Note: the PDK is modified. The flow below ran on ASAP7 with modified .lib files, in which the cells' delays, pin capacitances and power were randomly rescaled. The results are therefore not those of the original ASAP7. The other PDK files (.lef, .gds, wire RC) are unchanged.

<file path="config.mk">
export PLATFORM = asap7
export DESIGN_NAME = fetch_stage
export DESIGN_NICKNAME = d
export VERILOG_FILES = /design/src/rtl/fetch_pkg.sv /design/src/rtl/instruction_skid_buffer.sv /design/src/rtl/fetch_stage.sv
export SDC_FILE = /design/constraint.sdc
export NUM_CORES = 1
export LEC_CHECK = 0
export BC_NLDM_LIB_FILES = /design/modified/asap7sc7p5t_AO_RVT_FF_nldm_211120.lib /design/modified/asap7sc7p5t_INVBUF_RVT_FF_nldm_220122.lib /design/modified/asap7sc7p5t_OA_RVT_FF_nldm_211120.lib /design/modified/asap7sc7p5t_SIMPLE_RVT_FF_nldm_211120.lib /design/modified/asap7sc7p5t_SEQ_RVT_FF_nldm_220123.lib
export BUFFER_PORTS_ARGS = -buffer_cell BUFx2_ASAP7_75t_R
export CAP_MARGIN = 10
export CORE_AREA = 1 1 16.9 13.2
export CORNER = BC
export CTS_BUF_LIST = BUFx8_ASAP7_75t_R
export DETAILED_ROUTE_END_ITERATION = 10
export DIE_AREA = 0 0 17.9 14.2
export GPL_TIMING_DRIVEN = 0
export PLACE_DENSITY = 0.63
export RECOVER_POWER = 25
export SYNTH_ARGS = -nofsm -noshare
export SYNTH_HDL_FRONTEND = slang
export SYNTH_SLANG_ARGS = --single-unit
</file>
<file path="constraint.sdc">
# times in ps, capacitances in fF
create_clock -name clock -period 240 [get_ports clock]
set_clock_uncertainty 5 [all_clocks]
set_input_delay 48 -clock clock [delete_from_list [all_inputs] [get_ports clock]]
set_output_delay 48 -clock clock [all_outputs]
set_load 0.5 [all_outputs]
</file>
<file path="src/rtl/fetch_pkg.sv">
// Shared types and constants for the instruction-fetch stage.
package fetch_pkg;

    typedef enum logic [1:0] {
        FETCH = 2'd0,
        HOLD  = 2'd1,
        DRAIN = 2'd2
    } fetch_state_t;

    localparam logic [63:0] NOPINSTR       = '0;
    localparam int          PCPLUS8_OFFSET = 8;

endpackage

</file>
<file path="src/rtl/instruction_skid_buffer.sv">
// One-entry holding slot for a fetched word that arrives while Decode is stalled.
module instruction_skid_buffer #(
    parameter int WIDTH            = 8,
    parameter int INSTRUCTIONWIDTH = 24
) (
    input  logic                        clock,
    input  logic                        reset,
    input  logic                        load,
    input  logic                        unload,
    input  logic                        clear,
    input  logic [INSTRUCTIONWIDTH-1:0] loadInstruction,
    input  logic [WIDTH-1:0]            loadPCPlus8,
    output logic [INSTRUCTIONWIDTH-1:0] skidInstruction,
    output logic [WIDTH-1:0]            skidPCPlus8,
    output logic                        full
);

    // Clear (branch squash) wins over load so a squashed word never lingers.
    always_ff @(posedge clock or negedge reset) begin
        if (!reset) begin
            full            <= 1'b0;
            skidInstruction <= '0;
            skidPCPlus8     <= '0;
        end else if (clear) begin
            full <= 1'b0;
        end else if (load) begin
            full            <= 1'b1;
            skidInstruction <= loadInstruction;
            skidPCPlus8     <= loadPCPlus8;
        end else if (unload) begin
            full <= 1'b0;
        end
    end

endmodule

</file>
<file path="src/rtl/fetch_stage.sv">
// Fetch stage: owns the PC, runs the instruction-memory handshake and feeds Decode,
// absorbing back-pressure with a skid entry and squashing stale fetches on redirects.
module fetch_stage
    import fetch_pkg::*;
#(
    parameter int WIDTH            = 8,
    parameter int INSTRUCTIONWIDTH = 24,
    parameter int RESETPC          = 0,
    parameter int PCINC            = 4
) (
    input  logic                        clock,
    input  logic                        reset,
    input  logic                        stall,
    input  logic                        branchTaken,
    input  logic [WIDTH-1:0]            branchTarget,
    input  logic                        imemReady,
    input  logic [INSTRUCTIONWIDTH-1:0] imemData,
    output logic                        imemRequest,
    output logic [WIDTH-1:0]            imemAddress,
    output logic [INSTRUCTIONWIDTH-1:0] instruction,
    output logic [WIDTH-1:0]            PCPlus8,
    output logic                        instrValid
);

    fetch_state_t                  state, stateNext;
    logic [WIDTH-1:0]              pc, pcNext;
    logic [WIDTH-1:0]              drainAddress, drainAddressNext;
    logic                          requestEnable;
    logic [INSTRUCTIONWIDTH-1:0]   instructionNext;
    logic [WIDTH-1:0]              pcPlus8Next;
    logic                          instrValidNext;
    logic                          skidLoad, skidUnload, skidClear, skidFull;
    logic [INSTRUCTIONWIDTH-1:0]   skidInstruction;
    logic [WIDTH-1:0]              skidPCPlus8;
    logic                          slotFree, fetchDone;
    logic [WIDTH-1:0]              wordPCPlus8;

    // requestEnable keeps the request low for the first cycle after reset release.
    assign imemRequest = requestEnable && (state != HOLD);
    assign imemAddress = (state == DRAIN) ? drainAddress : pc;
    assign slotFree    = !instrValid || !stall;
    assign fetchDone   = imemRequest && imemReady;
    assign wordPCPlus8 = pc + WIDTH'(PCPLUS8_OFFSET);

    instruction_skid_buffer #(
        .WIDTH            (WIDTH),
        .INSTRUCTIONWIDTH (INSTRUCTIONWIDTH)
    ) skid (
        .clock           (clock),
        .reset           (reset),
        .load            (skidLoad),
        .unload          (skidUnload),
        .clear           (skidClear),
        .loadInstruction (imemData),
        .loadPCPlus8     (wordPCPlus8),
        .skidInstruction (skidInstruction),
        .skidPCPlus8     (skidPCPlus8),
        .full            (skidFull)
    );

    always_ff @(posedge clock or negedge reset) begin
        if (!reset) begin
            state         <= FETCH;
            pc            <= WIDTH'(RESETPC);
            drainAddress  <= '0;
            requestEnable <= 1'b0;
            instruction   <= NOPINSTR[INSTRUCTIONWIDTH-1:0];
            PCPlus8       <= '0;
            instrValid    <= 1'b0;
        end else begin
            state         <= stateNext;
            pc            <= pcNext;
            drainAddress  <= drainAddressNext;
            requestEnable <= 1'b1;
            instruction   <= instructionNext;
            PCPlus8       <= pcPlus8Next;
            instrValid    <= instrValidNext;
        end
    end

    always_comb begin
        stateNext        = state;
        pcNext           = pc;
        drainAddressNext = drainAddress;
        instructionNext  = instruction;
        pcPlus8Next      = PCPlus8;
        instrValidNext   = instrValid;
        skidLoad         = 1'b0;
        skidUnload       = 1'b0;
        skidClear        = 1'b0;

        if (branchTaken) begin
            pcNext          = branchTarget;
            instrValidNext  = 1'b0;
            instructionNext = NOPINSTR[INSTRUCTIONWIDTH-1:0];
            skidClear       = 1'b1;
            unique case (state)
                FETCH: begin
                    // An unanswered request must still be completed before redirecting.
                    if (imemRequest && !imemReady) begin
                        stateNext        = DRAIN;
                        drainAddressNext = pc;
                    end
                end
                HOLD:    stateNext = FETCH;
                DRAIN:   stateNext = imemReady ? FETCH : DRAIN;
                default: stateNext = FETCH;
            endcase
        end else begin
            unique case (state)
                FETCH: begin
                    if (fetchDone) begin
                        pcNext = pc + WIDTH'(PCINC);
                        if (slotFree) begin
                            instructionNext = imemData;
                            pcPlus8Next     = wordPCPlus8;
                            instrValidNext  = 1'b1;
                        end else begin
                            skidLoad  = 1'b1;
                            stateNext = HOLD;
                        end
                    end else if (instrValid && !stall) begin
                        instrValidNext = 1'b0;
                    end
                end
                HOLD: begin
                    if (!stall) begin
                        instructionNext = skidInstruction;
                        pcPlus8Next     = skidPCPlus8;
                        instrValidNext  = skidFull;
                        skidUnload      = 1'b1;
                        stateNext       = FETCH;
                    end
                end
                DRAIN: begin
                    if (instrValid && !stall) begin
                        instrValidNext = 1'b0;
                    end
                    if (imemReady) begin
                        stateNext = FETCH;
                    end
                end
                default: stateNext = FETCH;
            endcase
        end
    end

endmodule
</file>
<file path="asap7_excerpts/config.mk">
# Some lines of asap7/config.mk
# The design's config.mk overrides what is set with ?=.
export DONT_USE_CELLS          = *x1p*_ASAP7* *xp*_ASAP7*
export DONT_USE_CELLS          += SDF* ICG*
export MIN_ROUTING_LAYER       ?= M2
export MIN_CLK_ROUTING_LAYER   ?= M4
export MAX_ROUTING_LAYER       ?= M7
</file>
<file path="asap7_excerpts/tech.lef">
# Some lines of asap7/lef/asap7_tech_1x_201209.lef
LAYER M2
  TYPE ROUTING ;
  DIRECTION HORIZONTAL ;
  WIDTH 0.018 ;
  PITCH 0.045 0.036 ;
END M2
LAYER M3
  TYPE ROUTING ;
  DIRECTION VERTICAL ;
  PITCH 0.036 ;
  WIDTH 0.018 ;
END M3
LAYER M4
  TYPE ROUTING ;
  DIRECTION HORIZONTAL ;
  PITCH 0.048 ;
  WIDTH 0.024 ;
END M4
LAYER M5
  TYPE ROUTING ;
  DIRECTION VERTICAL ;
  PITCH 0.048 ;
  WIDTH 0.024 ;
END M5
LAYER M6
  TYPE ROUTING ;
  DIRECTION HORIZONTAL ;
  PITCH 0.064 ;
  WIDTH 0.032 ;
END M6
LAYER M7
  TYPE ROUTING ;
  DIRECTION VERTICAL ;
  PITCH 0.064 ;
  WIDTH 0.032 ;
  TYPE ROUTING ;
  DIRECTION VERTICAL ;
END M7
# Some lines of asap7/lef/asap7sc7p5t_28_R_1x_220121a.lef
SITE asap7sc7p5t
  CLASS CORE ;
  SIZE 0.054 BY 0.270 ;
END asap7sc7p5t
</file>
<file path="asap7_excerpts/setRC.tcl">
# Some lines of asap7/setRC.tcl
# kohm/um and fF/um, for estimates until the routed wires are extracted.
set_layer_rc -layer M2 -resistance 4.62311E-02 -capacitance 1.84542E-01
set_layer_rc -layer M3 -resistance 3.63251E-02 -capacitance 1.53955E-01
set_layer_rc -layer M4 -resistance 2.03083E-02 -capacitance 1.89434E-01
set_layer_rc -layer M5 -resistance 1.93005E-02 -capacitance 1.71593E-01
set_layer_rc -layer M6 -resistance 1.18619E-02 -capacitance 1.76146E-01
set_layer_rc -layer M7 -resistance 1.25311E-02 -capacitance 1.47030E-01
set_wire_rc -signal -resistance 3.23151E-02 -capacitance 1.73323E-01
set_wire_rc -clock -resistance 5.13971E-02 -capacitance 1.44549E-01
</file>
<file path="asap7_excerpts/modified/cells.lib">
/* modified .lib: these are not the original PDK's values */
/* An excerpt, not the whole library; the values are the modified ones that the flow read. It holds,
   for a selection of cell families, the type with the most instances after synthesis of the first
   run. Some cells of the worst setup path after layout of the first run are included. Some of that
   path's arcs have their delay table, with only the index points near the path's slews and loads.
   Of an arc's conditions, only those that set its delay on the path are kept. The other tables are
   samples, cut to their first index points. All files have the units and conditions of the first.
   Other cells, attributes and tables are omitted. */
/* /design/modified/asap7sc7p5t_AO_RVT_FF_nldm_211120.lib (modified) */
library (asap7sc7p5t_AO_RVT_FF_nldm_211120) {
  delay_model : table_lookup;
  capacitive_load_unit (1,ff);
  leakage_power_unit : "1pW";
  time_unit : "1ps";
  voltage_unit : "1V";
  nom_voltage : 0.77;
  lu_table_template (delay_template_7x7_x1) {
    variable_1 : input_net_transition;
    variable_2 : total_output_net_capacitance;
  }
  power_lut_template (power_template_7x7_x1) {
    variable_1 : input_transition_time;
    variable_2 : total_output_net_capacitance;
  }
  cell (AOI211x1_ASAP7_75t_R) {
    area : 0.17496;
    leakage_power () {
      value : 45.4548;
    }
    pin (Y) {
      direction : output;
      function : "(!A1 * !B * !C) + (!A2 * !B * !C)";
      internal_power () {
        related_pin : "C";
        when : "(!A1 * !A2 * !B)";
        rise_power (power_template_7x7_x1) {
          index_1 ("5, 10");
          index_2 ("0.72, 1.44");
          values ( \
            "0.294264, 0.299394", \
            "0.2877, 0.291184" \
          );
        }
      }
    }
    pin (A1) {
      direction : input;
      capacitance : 0.815035;
      rise_capacitance : 0.807319;
      fall_capacitance : 0.815035;
    }
    pin (A2) {
      direction : input;
      capacitance : 0.88733;
      rise_capacitance : 0.873256;
      fall_capacitance : 0.88733;
    }
    pin (B) {
      direction : input;
      capacitance : 0.867815;
      rise_capacitance : 0.853298;
      fall_capacitance : 0.867815;
    }
    pin (C) {
      direction : input;
      capacitance : 0.943115;
      rise_capacitance : 0.943115;
      fall_capacitance : 0.941647;
    }
  }
  cell (AOI21x1_ASAP7_75t_R) {
    area : 0.11664;
    pin (Y) {
      direction : output;
      function : "(!A1 * !B) + (!A2 * !B)";
      timing () {
        related_pin : "B";
        timing_sense : negative_unate;
        timing_type : combinational;
        when : "(A1 * !A2)";
        cell_fall (delay_template_7x7_x1) {
          index_1 ("5, 10, 20");
          index_2 ("0.36, 0.72, 1.44");
          values ( \
            "3.59617, 4.16233, 5.24364", \
            "4.44589, 5.19091, 6.49764", \
            "5.54397, 6.5416, 8.2348" \
          );
        }
      }
    }
    pin (A1) {
      direction : input;
      capacitance : 1.10341;
      rise_capacitance : 1.08872;
      fall_capacitance : 1.10341;
    }
    pin (A2) {
      direction : input;
      capacitance : 0.969895;
      rise_capacitance : 0.969068;
      fall_capacitance : 0.969895;
    }
    pin (B) {
      direction : input;
      capacitance : 1.10504;
      rise_capacitance : 1.10504;
      fall_capacitance : 1.10283;
    }
  }
}
/* /design/modified/asap7sc7p5t_INVBUF_RVT_FF_nldm_220122.lib (modified) */
library (asap7sc7p5t_INVBUF_RVT_FF_nldm_211120) {
  lu_table_template (delay_template_7x7_x1) {
    variable_1 : input_net_transition;
    variable_2 : total_output_net_capacitance;
  }
  cell (BUFx12f_ASAP7_75t_R) {
    area : 0.26244;
    pin (Y) {
      direction : output;
      function : "A";
      timing () {
        related_pin : "A";
        timing_sense : positive_unate;
        timing_type : combinational;
        cell_rise (delay_template_7x7_x1) {
          index_1 ("10, 20, 40");
          index_2 ("5.76, 11.52");
          values ( \
            "15.9481, 18.1745", \
            "18.934, 21.186", \
            "23.026, 25.3154" \
          );
        }
      }
    }
    pin (A) {
      direction : input;
      capacitance : 2.75786;
      rise_capacitance : 2.75786;
      fall_capacitance : 2.75272;
    }
  }
  cell (BUFx2_ASAP7_75t_R) {
    area : 0.0729;
    leakage_power () {
      value : 90.4577;
    }
    pin (Y) {
      direction : output;
      function : "A";
    }
    pin (A) {
      direction : input;
      capacitance : 0.611665;
      rise_capacitance : 0.611665;
      fall_capacitance : 0.611308;
    }
  }
  cell (INVx1_ASAP7_75t_R) {
    area : 0.04374;
    leakage_power () {
      value : 36.5301;
    }
    pin (Y) {
      direction : output;
      function : "!A";
      timing () {
        related_pin : "A";
        timing_sense : negative_unate;
        timing_type : combinational;
        cell_rise (delay_template_7x7_x1) {
          index_1 ("5, 10");
          index_2 ("0.72, 1.44");
          values ( \
            "3.7066, 5.11599", \
            "4.76141, 6.31614" \
          );
        }
      }
    }
    pin (A) {
      direction : input;
      capacitance : 0.519624;
      rise_capacitance : 0.519595;
      fall_capacitance : 0.519624;
    }
  }
}
/* /design/modified/asap7sc7p5t_OA_RVT_FF_nldm_211120.lib (modified) */
library (asap7sc7p5t_OA_RVT_FF_nldm_211120) {
  lu_table_template (delay_template_7x7_x1) {
    variable_1 : input_net_transition;
    variable_2 : total_output_net_capacitance;
  }
  cell (OA211x2_ASAP7_75t_R) {
    area : 0.11664;
    leakage_power () {
      value : 110.969;
    }
    pin (Y) {
      direction : output;
      function : "(A1 * B * C) + (A2 * B * C)";
      timing () {
        related_pin : "A1";
        timing_sense : positive_unate;
        timing_type : combinational;
        cell_rise (delay_template_7x7_x1) {
          index_1 ("5, 10");
          index_2 ("1.44, 2.88, 5.76");
          values ( \
            "13.1641, 15.1256, 18.3652", \
            "14.1295, 16.0259, 19.2811" \
          );
        }
      }
    }
    pin (A1) {
      direction : input;
      capacitance : 0.546578;
      rise_capacitance : 0.542005;
      fall_capacitance : 0.546578;
    }
    pin (A2) {
      direction : input;
      capacitance : 0.576123;
      rise_capacitance : 0.575768;
      fall_capacitance : 0.576123;
    }
    pin (B) {
      direction : input;
      capacitance : 0.441387;
      rise_capacitance : 0.441387;
      fall_capacitance : 0.434594;
    }
    pin (C) {
      direction : input;
      capacitance : 0.451734;
      rise_capacitance : 0.451734;
      fall_capacitance : 0.443533;
    }
  }
}
/* /design/modified/asap7sc7p5t_SIMPLE_RVT_FF_nldm_211120.lib (modified) */
library (asap7sc7p5t_SIMPLE_RVT_FF_nldm_250407) {
  lu_table_template (delay_template_7x7) {
    variable_1 : input_net_transition;
    variable_2 : total_output_net_capacitance;
  }
  power_lut_template (power_template_7x7) {
    variable_1 : input_transition_time;
    variable_2 : total_output_net_capacitance;
  }
  cell (AND2x2_ASAP7_75t_R) {
    area : 0.08748;
    cell_leakage_power : 49.3503;
    leakage_power () {
      value : 49.3503;
    }
    pin (Y) {
      direction : output;
      function : "(A * B)";
    }
    pin (A) {
      direction : input;
      capacitance : 0.554216;
      rise_capacitance : 0.554216;
      fall_capacitance : 0.543151;
    }
    pin (B) {
      direction : input;
      capacitance : 0.565471;
      rise_capacitance : 0.564616;
      fall_capacitance : 0.565471;
    }
  }
  cell (AND3x1_ASAP7_75t_R) {
    area : 0.08748;
    pin (Y) {
      direction : output;
      function : "(A * B * C)";
      timing () {
        related_pin : "C";
        timing_sense : positive_unate;
        timing_type : combinational;
        cell_rise (delay_template_7x7) {
          index_1 ("5, 10");
          index_2 ("0.72, 1.44");
          values ( \
            "16.6204, 19.1472", \
            "17.2699, 19.7922" \
          );
        }
      }
    }
    pin (A) {
      direction : input;
      capacitance : 0.640256;
      rise_capacitance : 0.639374;
      fall_capacitance : 0.640256;
    }
    pin (B) {
      direction : input;
      capacitance : 0.600198;
      rise_capacitance : 0.600198;
      fall_capacitance : 0.58925;
    }
    pin (C) {
      direction : input;
      capacitance : 0.632509;
      rise_capacitance : 0.632509;
      fall_capacitance : 0.620808;
    }
  }
  cell (NAND2x1_ASAP7_75t_R) {
    area : 0.08748;
    cell_leakage_power : 37.9719;
    leakage_power () {
      value : 37.9719;
    }
    pin (Y) {
      direction : output;
      function : "(!A) + (!B)";
      timing () {
        related_pin : "A";
        timing_sense : negative_unate;
        timing_type : combinational;
        cell_rise (delay_template_7x7) {
          index_1 ("5, 10");
          index_2 ("0.72, 1.44, 2.88");
          values ( \
            "6.35905, 8.0009, 11.1924", \
            "7.70306, 9.35472, 12.568" \
          );
        }
      }
      internal_power () {
        related_pin : "B";
        rise_power (power_template_7x7) {
          index_1 ("5, 10, 20");
          index_2 ("0.72, 1.44, 2.88");
          values ( \
            "0.365179, 0.399258, 0.430441", \
            "0.333065, 0.362632, 0.397024", \
            "0.321711, 0.3394, 0.36313" \
          );
        }
      }
    }
    pin (A) {
      direction : input;
      capacitance : 1.15451;
      rise_capacitance : 1.15451;
      fall_capacitance : 1.11848;
    }
    pin (B) {
      direction : input;
      capacitance : 1.15619;
      rise_capacitance : 1.15447;
      fall_capacitance : 1.15619;
    }
  }
  cell (NOR2x1_ASAP7_75t_R) {
    area : 0.08748;
    cell_leakage_power : 48.6253;
    leakage_power () {
      value : 48.6253;
    }
    pin (Y) {
      direction : output;
      function : "(!A * !B)";
      timing () {
        related_pin : "A";
        timing_sense : negative_unate;
        timing_type : combinational;
        cell_rise (delay_template_7x7) {
          index_1 ("5, 10, 20");
          index_2 ("0.72, 1.44, 2.88");
          values ( \
            "5.83477, 7.45926, 10.6366", \
            "6.88282, 8.55916, 11.7524", \
            "8.23304, 10.2317, 13.7799" \
          );
        }
      }
    }
    pin (A) {
      direction : input;
      capacitance : 1.14391;
      rise_capacitance : 1.10539;
      fall_capacitance : 1.14391;
    }
    pin (B) {
      direction : input;
      capacitance : 1.1594;
      rise_capacitance : 1.1594;
      fall_capacitance : 1.15734;
    }
  }
  cell (OR3x1_ASAP7_75t_R) {
    area : 0.08748;
    cell_leakage_power : 81.5435;
    leakage_power () {
      value : 81.5435;
    }
    pin (Y) {
      direction : output;
      function : "(A) + (B) + (C)";
      timing () {
        related_pin : "A";
        timing_sense : positive_unate;
        timing_type : combinational;
        cell_rise (delay_template_7x7) {
          index_1 ("5, 10");
          index_2 ("0.72, 1.44, 2.88");
          values ( \
            "7.28944, 8.80825, 11.655", \
            "8.31631, 9.83704, 12.6893" \
          );
        }
      }
    }
    pin (A) {
      direction : input;
      capacitance : 0.673306;
      rise_capacitance : 0.673306;
      fall_capacitance : 0.672041;
    }
    pin (B) {
      direction : input;
      capacitance : 0.631583;
      rise_capacitance : 0.619504;
      fall_capacitance : 0.631583;
    }
    pin (C) {
      direction : input;
      capacitance : 0.665656;
      rise_capacitance : 0.652158;
      fall_capacitance : 0.665656;
    }
  }
  cell (TIEHIx1_ASAP7_75t_R) {
    area : 0.04374;
    cell_leakage_power : 0.544853;
    leakage_power () {
      value : 0.544853;
    }
    pin (H) {
      direction : output;
      function : "1";
    }
  }
  cell (XNOR2x2_ASAP7_75t_R) {
    area : 0.16038;
    cell_leakage_power : 106.512;
    leakage_power () {
      value : 106.512;
    }
    pin (Y) {
      direction : output;
      function : "(A * B) + (!A * !B)";
      timing () {
        related_pin : "A";
        timing_sense : non_unate;
        timing_type : combinational;
        cell_rise (delay_template_7x7) {
          index_1 ("5, 10");
          index_2 ("1.44, 2.88");
          values ( \
            "20.9427, 23.2327", \
            "22.1096, 24.4051" \
          );
        }
      }
    }
    pin (A) {
      direction : input;
      capacitance : 0.941549;
      rise_capacitance : 0.935972;
      fall_capacitance : 0.941549;
    }
    pin (B) {
      direction : input;
      capacitance : 0.882476;
      rise_capacitance : 0.882476;
      fall_capacitance : 0.798849;
    }
  }
}
/* /design/modified/asap7sc7p5t_SEQ_RVT_FF_nldm_220123.lib (modified) */
library (asap7sc7p5t_SEQ_RVT_FF_nldm_220123) {
  lu_table_template (delay_template_7x7) {
    variable_1 : input_net_transition;
    variable_2 : total_output_net_capacitance;
  }
  power_lut_template (passive_power_template_7x1) {
    variable_1 : input_transition_time;
  }
  cell (DFFASRHQNx1_ASAP7_75t_R) {
    area : 0.37908;
    leakage_power () {
      value : 139.19;
    }
    pin (QN) {
      direction : output;
      function : "IQN";
      timing () {
        related_pin : "CLK";
        timing_sense : non_unate;
        timing_type : rising_edge;
        cell_rise (delay_template_7x7) {
          index_1 ("10, 20");
          index_2 ("1.44, 2.88, 5.76");
          values ( \
            "44.9411, 51.1817, 61.5351", \
            "47.8388, 54.079, 64.4355" \
          );
        }
      }
    }
    pin (CLK) {
      direction : input;
      capacitance : 0.503152;
      rise_capacitance : 0.503152;
      fall_capacitance : 0.502958;
      internal_power () {
        when : "(!D * !RESETN * !SETN * !QN)";
        rise_power (passive_power_template_7x1) {
          index_1 ("5, 10, 20");
          values ( \
            "0.36795, 0.362626, 0.357469" \
          );
        }
      }
    }
    pin (D) {
      direction : input;
      capacitance : 0.623429;
      rise_capacitance : 0.623429;
      fall_capacitance : 0.620511;
    }
    pin (RESETN) {
      direction : input;
      capacitance : 0.802909;
      rise_capacitance : 0.802909;
      fall_capacitance : 0.800303;
    }
    pin (SETN) {
      direction : input;
      capacitance : 1.16446;
      rise_capacitance : 1.16211;
      fall_capacitance : 1.16446;
    }
    ff (IQN,IQNN) {
      clear : "!SETN";
      clocked_on : "CLK";
      next_state : "!D";
      preset : "!RESETN";
    }
  }
}
</file>
# results with the modified .lib
# == Word level (Yosys, flattened, before mapping) ==
# Cells that the tools add are included.
# word_totals
ramBits,0
latch_bits,0
memories,0
register_bits,85
romBits,0
# classes
multipliers,0
n_eq_ne,13
magnitude_cmp,0
addsub,2
shift,0
div_mod_pow,0
reduce_logical,22
n_bitwise,2
n_mux,39
# ops
op,n
24-bit 2-to-1 mux,4
8-bit 2-to-1 mux,7
24-bit one-hot mux with 2 select lines,1
3-bit != test (second input constant),6
1-bit 2-to-1 mux,16
8-bit one-hot mux with 2 select lines,1
2-bit 2-to-1 mux,7
5-bit AND reduction,2
8-bit by 3-bit adder with 8-bit output (second input constant),1
8-bit by 4-bit adder with 8-bit output (second input constant),1
2-bit != test (second input constant),3
2-bit one-hot mux with 3 select lines,1
3-bit AND reduction,2
2-bit nonzero test,3
3-bit nonzero test,2
1-bit logical AND,4
4-bit != test (second input constant),1
2-bit one-hot mux with 2 select lines,1
2-bit AND reduction,2
4-bit AND reduction,1
4-bit nonzero test,1
1-bit logical NOT,3
1-bit one-hot mux with 3 select lines,1
2-bit by 1-bit equality test with 1-bit output (second input constant),1
other kinds (5),6

# == Logic depth before layout (Yosys ltp) ==
# Gate-level depths: netlist of the first run.
# depth
depth_word,8
ltp_mapped,7

# == Hierarchy ==
# From an unflattened synthesis of the first run, not the netlist that was laid out.
# unflattened
cells_unflattened,486
hier_area_um2,66.762
# by_module_without_submodules
mod,n_inst,cells_per_inst,area_each_um2,seq_area_each_um2
fetch_stage,1,342,45.621,19.712
instruction_skid_buffer,1,144,21.141,12.510

# == Worst setup path before layout of the first run ==
# Ideal clock, no wire load.
# synth_timing
path_kind,register to register
start,register requestEnable
end,register skid.skidPCPlus8[3]
synth_period_minus_slack_ps,198.0
setup_time_ps,15.6
setup_slack_ps,42.0
stages_incl_launch_ff,8
t_arrival_ps,177.4
path_cell_list,DFFASRHQNx1 > INVx1 > AND4x1 > AND3x1 > BUFx6f > BUFx12f > BUFx12f > AO21x2
# synth_between
elab_chain_cells,6
# synth_rtl
element,line_no,source
from (decl),fetch_stage.sv:28,logic requestEnable;
from (signal assigned),fetch_stage.sv:66,requestEnable <= 1'b0;
from (signal assigned),fetch_stage.sv:74,requestEnable <= 1'b1;
1-bit logical AND,fetch_stage.sv:39,assign imemRequest = requestEnable && (state != HOLD);
1-bit logical AND,fetch_stage.sv:42,assign fetchDone = imemRequest && imemReady;
1-bit 2-to-1 mux,fetch_stage.sv:112,if (fetchDone) begin
1-bit 2-to-1 mux,fetch_stage.sv:110,unique case (state)
1-bit 2-to-1 mux,fetch_stage.sv:92,if (branchTaken) begin
2-bit AND reduction (no line),-,
to (signal assigned),instruction_skid_buffer.sv:29,skidPCPlus8 <= loadPCPlus8;
to (decl),instruction_skid_buffer.sv:14,"output logic [WIDTH-1:0] skidPCPlus8,"
# Every way passes these cells.
# A chain may end at the register's enable or synchronous reset.

# == Final worst setup path of the first run ==
# layout_timing
start,register state[0]
end,output imemAddress[7]
# layout_between
elab_chain_cells,2
# layout_rtl
element,line_no,source
from (decl),fetch_stage.sv:25,"fetch_state_t state, stateNext;"
from (signal assigned),fetch_stage.sv:71,state <= stateNext;
2-bit equality test,fetch_stage.sv:40,assign imemAddress = (state == DRAIN) ? drainAddress : pc;
8-bit 2-to-1 mux,fetch_stage.sv:40,
to (decl),fetch_stage.sv:19,"output logic [WIDTH-1:0] imemAddress,"
# Every way passes these cells.

# == Cells and area after synthesis of the first run, for the excerpt's cell types ==
# synth_cell_usage
lib_cell,n,area_um2
DFFASRHQNx1,85,32.222
INVx1,46,2.012
NAND2x1,38,3.324
NOR2x1,31,2.712
AOI211x1,28,4.899
OA211x2,27,3.149
BUFx2,23,1.677
AND2x2,19,1.662
AOI21x1,17,1.983
AND3x1,11,0.962
OR3x1,6,0.525
BUFx12f,3,0.787
XNOR2x2,3,0.481
TIEHIx1,1,0.044
other types (16),83,8.544
total,421,64.983

# == Cell delays on the worst setup path of the routed design of the first run ==
# Extracted parasitics: loads include the wires, and delays are computed at the effective capacitance, not at the whole load.
# layout_launch
path_kind,register to output
launch_clk_at_ps,50.7
# layout_arcs
lib_cell,arc,edge_in_out,input_wire_delay_ps,input_transition_ps,output_load_fF,arc_delay_ps,t_out_ps
DFFASRHQNx1,CLK -> QN,rise -> rise,0.0,15.6,1.49,46.7,97.4
BUFx6f,A -> Y,rise -> rise,0.1,20.0,10.39,22.8,120.4
BUFx12f,A -> Y,rise -> rise,0.8,17.8,4.79,17.6,138.8
AND3x1,C -> Y,rise -> rise,1.4,9.1,1.25,19.0,159.1
AOI21x1,B -> Y,rise -> fall,0.1,12.1,0.93,5.8,165.1
BUFx3,A -> Y,fall -> fall,0.1,12.7,0.75,16.6,181.8
# layout_path_end
t_arrival_ps,181.9
t_required_ps,187.0
setup_slack_ps,5.1

# results with the modified .lib
==> run metrics, run 1 <==
gr ovfl total 0; WL M4 148 microns; Sw Ratio ~29%; Slew Limit Fails 0; RSZ-0062 raised after global routing true; largest net degree at the start of global routing 34; GR Util All Layers 7.35%; core area around 190 sq um; XOR/XNOR Fraction of Synth Area between 1 and 1.5%; post-layout min period 235 ps; Avg Cell Area, Syn 0.154 sq um; maxcap violations 0; Crit Path Category register to primary output; fraction of registers with async set/reset 100%; dominant cell type by area after synthesis DFFASRHQNx1; M2 wire length between 600 and 700 microns; DIE AREA 254 sq um; Worst Slack Setup Final 5.12 ps; P_leak between 30 and 40 nW; Worst Setup End Kind primary output; WL final 1.51 mm; fmax 4.26 GHz; # clock sinks 85; final critical-path share of the clock period 97.9%; CTS tree done; H-tree levels 3; outcome complete, no violations; Req. time, crit path 187 ps; Synth-to-Final Area Change 24.8%; Nets 647; commonest register cell after synthesis DFFASRHQNx1; Final Hold Vio Count 0; power share of the combinational group about a quarter; I/O pin total 79; Multi-input gate area 27.6 sq um; worst vdd ir 5.05 mV; Pint between 0.9 and 1 mW; Routed Antenna Nets 0; via count 4726; clk root buf BUFx8; CTS buffer count 9; drt pass-1 iters 4; Synth top area share 49.6%; Die Ht 14.2 microns; post-DP HPWL about 1.1 mm; sequential power share a little under half; Critical R2R Launch state[0]$_DFFE_PN0P_; Adder-Cell Fraction of Synth Area 0%; Ys Warns 1; first-pass GRT wire length 2.33 mm; drt wl/cell 2.14 microns; Initial DRC Count 102; FILL cells 941; simple-gate portion of the synthesized area between 10% and 20%; initial core utilization between 30% and 40%; DRC 0; top cells by count, synth DFFASRHQNx1, INVx1, NAND2x1; M3 routed WL 662 microns; clock-pin slew on the worst setup and hold paths roughly 16 ps; min-delay src imemData[2]; worst skew pair latency roughly 52 ps; Yosys cell types 30; post-DR vias/cell 6.72; P_sw 0.411 mW; Critical Path Start state[0]$_DFFE_PN0P_; Die X 17.9 microns; synthesized instance count 421; top-count cell post-synth DFFASRHQNx1; min-delay worst type input port to register; Post-Syn Area 65.0 sq um; vias in the first global route 4368; CP max FO 7; Worst setup SP type register; largest family of logic cells by synthesized area compound AO/OA/AOI/OAI gates; Arr. time, crit path 182 ps; top post-synthesis cells by area DFFASRHQNx1, AOI211x1, NAND2x1, OA211x2, NOR2x1; PwrDens around 17000 nW/um^2; register area ~32 sq um; ratio of cells with drive above 1 in the final layout 37.9%; Max Buffers Root-to-Sink 2; setup violators final 0; compound-cell area share of the yosys netlist around 25%; row cnt 44; worst slack, placed approximately 25 ps; Clk pwr share 28.2%; IO Port Bufs 78; gpl congestion 0.519; Seq/Total Area, Yosys 49.6%; worst slew pin tran 140 ps; #FFs+latches synth 85; Slew headroom between 50% and 60%; diodes inserted 0; final cell utilization of the core ~43%
[sequential cells by signal (all words and copies together), names as in the netlist]
signal,cells
instruction,24
skid.skidInstruction,24
PCPlus8,8
drainAddress,8
pc,8
skid.skidPCPlus8,8
state,2
instrValid,1
requestEnable,1
skid.full,1
[per-stage QoR]
| stage | total power [mW] | TNS (ps) | hold slack [ps] | std cells | cell area, sq um |
|---|---|---|---|---|---|
| 6_report | 1.40 | 0 | 3.78 | 703 | 81.1 |
| 3_5_place_dp | 1.02 | 0 | 33.2 | 675 | 77.9 |
| 2_1_floorplan | 0.916 | 0 | 24.9 | 506 | 68.7 |
| 5_1_grt | 1.45 | -4.92 | 1.43 | 703 | 81.1 |
| 3_3_place_gp | 1.01 | 0 | 32.7 | 672 | 77.0 |
| 4_1_cts | 1.42 | -0.346 | 2.65 | 700 | 81.2 |
[cell usage in the layout, fill, tap and decap left out]
cell and instances:
INVx4 3, OA211x2 27, NAND2x2 2, NAND2x1 36
AOI22x1 1, BUFx8 9, NOR3x1 1, BUFx4f 2
AO21x1 24, NOR2x1 31, AO21x2 20, INVx5 1
XNOR2x2 3, OAI21x1 2, AND4x1 2, TIEHIx1 86
BUFx3 16, OA21x2 14, OR5x1 2, OR2x2 3
XOR2x2 3, AND3x1 11, AO221x1 1, INVx3 2
DFFASRHQNx1 85, INVx1 46, OR3x1 6, AND5x1 1
AOI211x1 28, CKINVDCx6p67 1, BUFx6f 4, AOI21x1 17
AND2x2 19, BUFx12f 4, OR4x1 2, BUFx2 100
[repair_timing]
action                                 CTS  global route
setup buffers                            5             4
resized for setup                       10            11
pin swaps                                1             0
setup endpoints to repair                9             8
cloned                                   0             1
hold buffers                             5             0
endpoints found under the hold margin    5             0
[per-layer routing]
layer,GRT usage [%],share of wire [%]
M4,3.06,9.8
M2,18.1,43
M6,0,0
M3,12.9,44
M5,2.12,3.5
M7,0,0
[power by group through the flow]
stage | clock [mW] | sequential [mW] | combinational (mW)
after global routing | 0.417 | 0.676 | 0.356
after CTS | 0.402 | 0.670 | 0.342
final | 0.396 | 0.671 | 0.337
after detailed placement | 0 | 0.683 | 0.336
after floorplan | 0 | 0.674 | 0.242
after global placement | 0 | 0.683 | 0.325
[critical path: stages (launching register included)]
cell and delay [ps]:
DFFASRHQNx1 47, BUFx6f 23, BUFx12f 18, AND3x1 19
AOI21x1 6, BUFx3 17
[final cells by class]
type                            instances  area share, %
Tap cell                               88           3.16
Sequential cell                        85           39.7
Tie cell                               86           4.64
Timing Repair Buffer                   96           8.99
Buffer                                 30           4.03
Clock buffer                            9           1.94
Clock inverter                          7           1.01
Multi-Input combinational cell        256           34.0
Inverter                               46           2.53
[logic make-up (layout without fill, tap and decap cells)]
kind of cell              after synthesis  after routing
other                                   1             86
AOI/OAI and AO/OA                     134            134
and+or+nand+nor                       116            116
buffers and inverters                  79            188
DFF                                    85             85
xor gates and xnor gates                6              6
[path summary, 6_finish.rpt]
path,endpoint,slack (ps),cells after the start
min in group asynchronous,skid.skidPCPlus8[0]$_DFFE_PN0P_,27,2
max,imemAddress[7],5,5
min,skid.skidInstruction[2]$_DFFE_PN0P_,4,2
max reg2reg,skid.skidInstruction[20]$_DFFE_PN0P_,6,8
max in group asynchronous,skid.skidInstruction[10]$_DFFE_PN0P_,88,3
min reg2reg,drainAddress[5]$_DFFE_PN0P_,33,1
No activity file was read; power rests on OpenSTA's default activity.
==> run 2, diff against run 1 <==
ABC_AREA = 1   (was not set)
CORE_AREA = 1 1 17.2 13.4   (was 1 1 16.9 13.2)
DIE_AREA = 0 0 18.2 14.4   (was 0 0 17.9 14.2)
# results with the modified .lib
==> run metrics, run 2 <==
setup violators final 0; Initial DRC Count 105; ratio of cells with drive above 1 in the final layout roughly a quarter; largest net degree at the start of global routing 34; Sw Ratio 33.4%; Max Buffers Root-to-Sink 2; CTS tree done; Fin Hold WS 2.53 ps; Ys Warns 1; WL M4 111 microns; Slew Limit Fails 0; worst slack, placed -3.72 ps; GR Util All Layers 6.65%; placed cells 710; initial core utilization 34.5%; fmax 4.24 GHz; worst skew pair latency 52 ps; Critical R2R Launch state[1]$_DFFE_PN0P_; top post-synthesis cells by area DFFASRHQNx1, OAI21x1, NAND2x1, NOR2x1, OAI22x1; # clock sinks 85; Yosys cell types 26; CP max FO 6; Die X 18.2 microns; slowest stage delay, CP 56 ps; diodes inserted 0; M3 routed WL 642 microns; post-layout min period between 200 and 250 ps; crit-path cells INVx5 -> NOR2x2 -> BUFx6f -> NOR2x1 -> AO21x1 -> BUFx3; final critical-path share of the clock period between 90% and 100%; power share of the combinational group between 30% and 40%; RSZ-0062 raised after global routing true; sequential power share 41.8%; Post-Layout Cell Count 735; top-count cell post-synth DFFASRHQNx1; Synth-to-Final Area Change 24.2%; dominant cell type by area after synthesis DFFASRHQNx1; row cnt 45; final cell utilization of the core a little over two fifths; min-delay worst type input port to async pin; worst slew pin tran 146 ps; Clk pwr share 20.8%; Crit Path Category register to primary output; clock-pin slew on the worst setup and hold paths 16 ps; flop2flop setup slack 21 ps; Slew headroom between 50% and 60%; worst vdd ir 5.97 mV; M2 wire length ~550 microns; Seq/Total Area, Yosys 47.6%; H-tree levels 3; synthesized instance count 455; drt wl/cell 1.86 microns; R2R Path End skid.skidInstruction[8]$_DFFE_PN0P_; PnR Total Power 2.03 mW; Post-Syn Area 67.7 sq um; DIE AREA 262 sq um; Routed Antenna Nets 0; via count 4580; gr ovfl total 0; commonest register cell after synthesis DFFASRHQNx1; drt pass-1 iters 2; PwrDens 24100 nW/um^2; Top Registers instruction x24, skid.skidInstruction x24; vias in the first global route 4523; placed instance area approximately 80 sq um; post-route setup TNS 0 ps; outcome complete, no violations; core area 196 sq um; Pint 1.35 mW; P_sw 0.678 mW; top cells by count, synth DFFASRHQNx1, NAND2x1, OAI21x1; post-DP HPWL 1.04 mm; Final Hold Vio Count 0; IO Port Bufs 78; commonest non-fill, non-tap cell in the layout BUFx2; Req. time, crit path 187 ps; Die Ht 14.4 microns; Reg2Reg Depth 8; Nets 677; CTS buffer count 9; #FFs+latches synth 85; fraction of registers with async set/reset 100%; I/O pin total 79; Max stage delay cell, worst path DFFASRHQNx1; WL final 1.37 mm; commonest cells after routing, fill and taps aside BUFx2, TIEHIx1, DFFASRHQNx1; Worst Slack Setup Final 4.05 ps; Worst setup SP type register; Worst Setup End Kind primary output; Arr. time, crit path roughly 180 ps; Avg Cell Area, Syn 0.149 sq um; Synth top area share 47.6%; fin area 84.0 sq um; DRC 0; post-DR vias/cell between 6 and 7; gpl congestion approximately 0.54; P_leak about 36 nW; maxcap violations 0; first-pass GRT wire length 2.22 mm; FILL cells around 1000; clk root buf BUFx8
==> run 2: layout make-up <==
cell class / instances / area, sq um / area share, %
flip-flops and latches: 85 / 32.2 / 38.3
multi-input cells: 283 / 29.4 / 35.0
repair buffers: 91 / 6.87 / 8.17
tie cells: 86 / 3.76 / 4.48
plain buffers: 29 / 3.32 / 3.96
well taps: 90 / 2.62 / 3.12
inverters: 55 / 2.57 / 3.05
clock inverters: 7 / 1.66 / 1.98
clock buffers: 9 / 1.57 / 1.87
==> run 2: kinds of logic after synthesis <==
| kind of cell | after synthesis | share of synthesized area, % |
|---|---|---|
| AO/OA/AOI/OAI | 152 | 25.3 |
| AND/OR/NAND/NOR | 127 | 17.1 |
| buffers and inverters | 86 | 8.90 |
| flip-flops | 85 | 47.6 |
| XOR/XNOR | 4 | 0.948 |
| other | 1 | 0.0646 |
==> run 2: how the worst max path moves through the flow <==
| stage | slack (ps) | cells past startpoint | to | from |
|---|---|---|---|---|
| floorplan | 27 | 6 | imemAddress[5] | state[0]$_DFFE_PN0P_ |
| global placement | -2 | 7 | imemAddress[5] | state[0]$_DFFE_PN0P_ |
| detailed placement | -4 | 7 | imemAddress[5] | state[0]$_DFFE_PN0P_ |
| CTS | -4 | 7 | imemAddress[2] | state[0]$_DFFE_PN0P_ |
| global route | -3 | 6 | imemAddress[3] | state[0]$_DFFE_PN0P_ |
| finish | 4 | 6 | imemAddress[3] | state[0]$_DFFE_PN0P_ |
==> run 2: repair_timing <==
| action | in CTS | in global routing |
|---|---|---|
| pin swaps | 5 | 4 |
| gates cloned | 1 | 0 |
| setup buffers | 5 | 1 |
| hold buffers | 4 | 0 |
| endpoints found under the hold margin | 4 | 0 |
| gates resized for setup | 15 | 0 |
| endpoints found under the setup margin | 8 | 9 |
==> run 2: worst max-delay path, delay by kind of cell (launching register included) <==
| family | cells | cell delay (ps) |
|---|---|---|
| DFF | 1 | 56 |
| buffers and inverters | 3 | 42 |
| AOI/OAI and AO/OA | 1 | 14 |
| and+or+nand+nor | 2 | 17 |
==> run 2: metal layers <==
layer	track usage [%]	part of all wire (%)
M3	12.4	47
M5	2.56	4.8
M7	0	0
M4	2.08	8.1
M2	15.6	40
M6	0	0
==> run 2: power groups by stage <==
| stage | Sequential [mW] | Combinational [mW] | Clock (mW) |
|---|---|---|---|
| final | 0.848 | 0.758 | 0.422 |
| after global routing | 0.858 | 0.798 | 0.445 |
| after CTS | 0.846 | 0.781 | 0.430 |
| after detailed placement | 0.862 | 0.737 | 0 |
| after global placement | 0.861 | 0.726 | 0 |
| after floorplan | 0.849 | 0.574 | 0 |
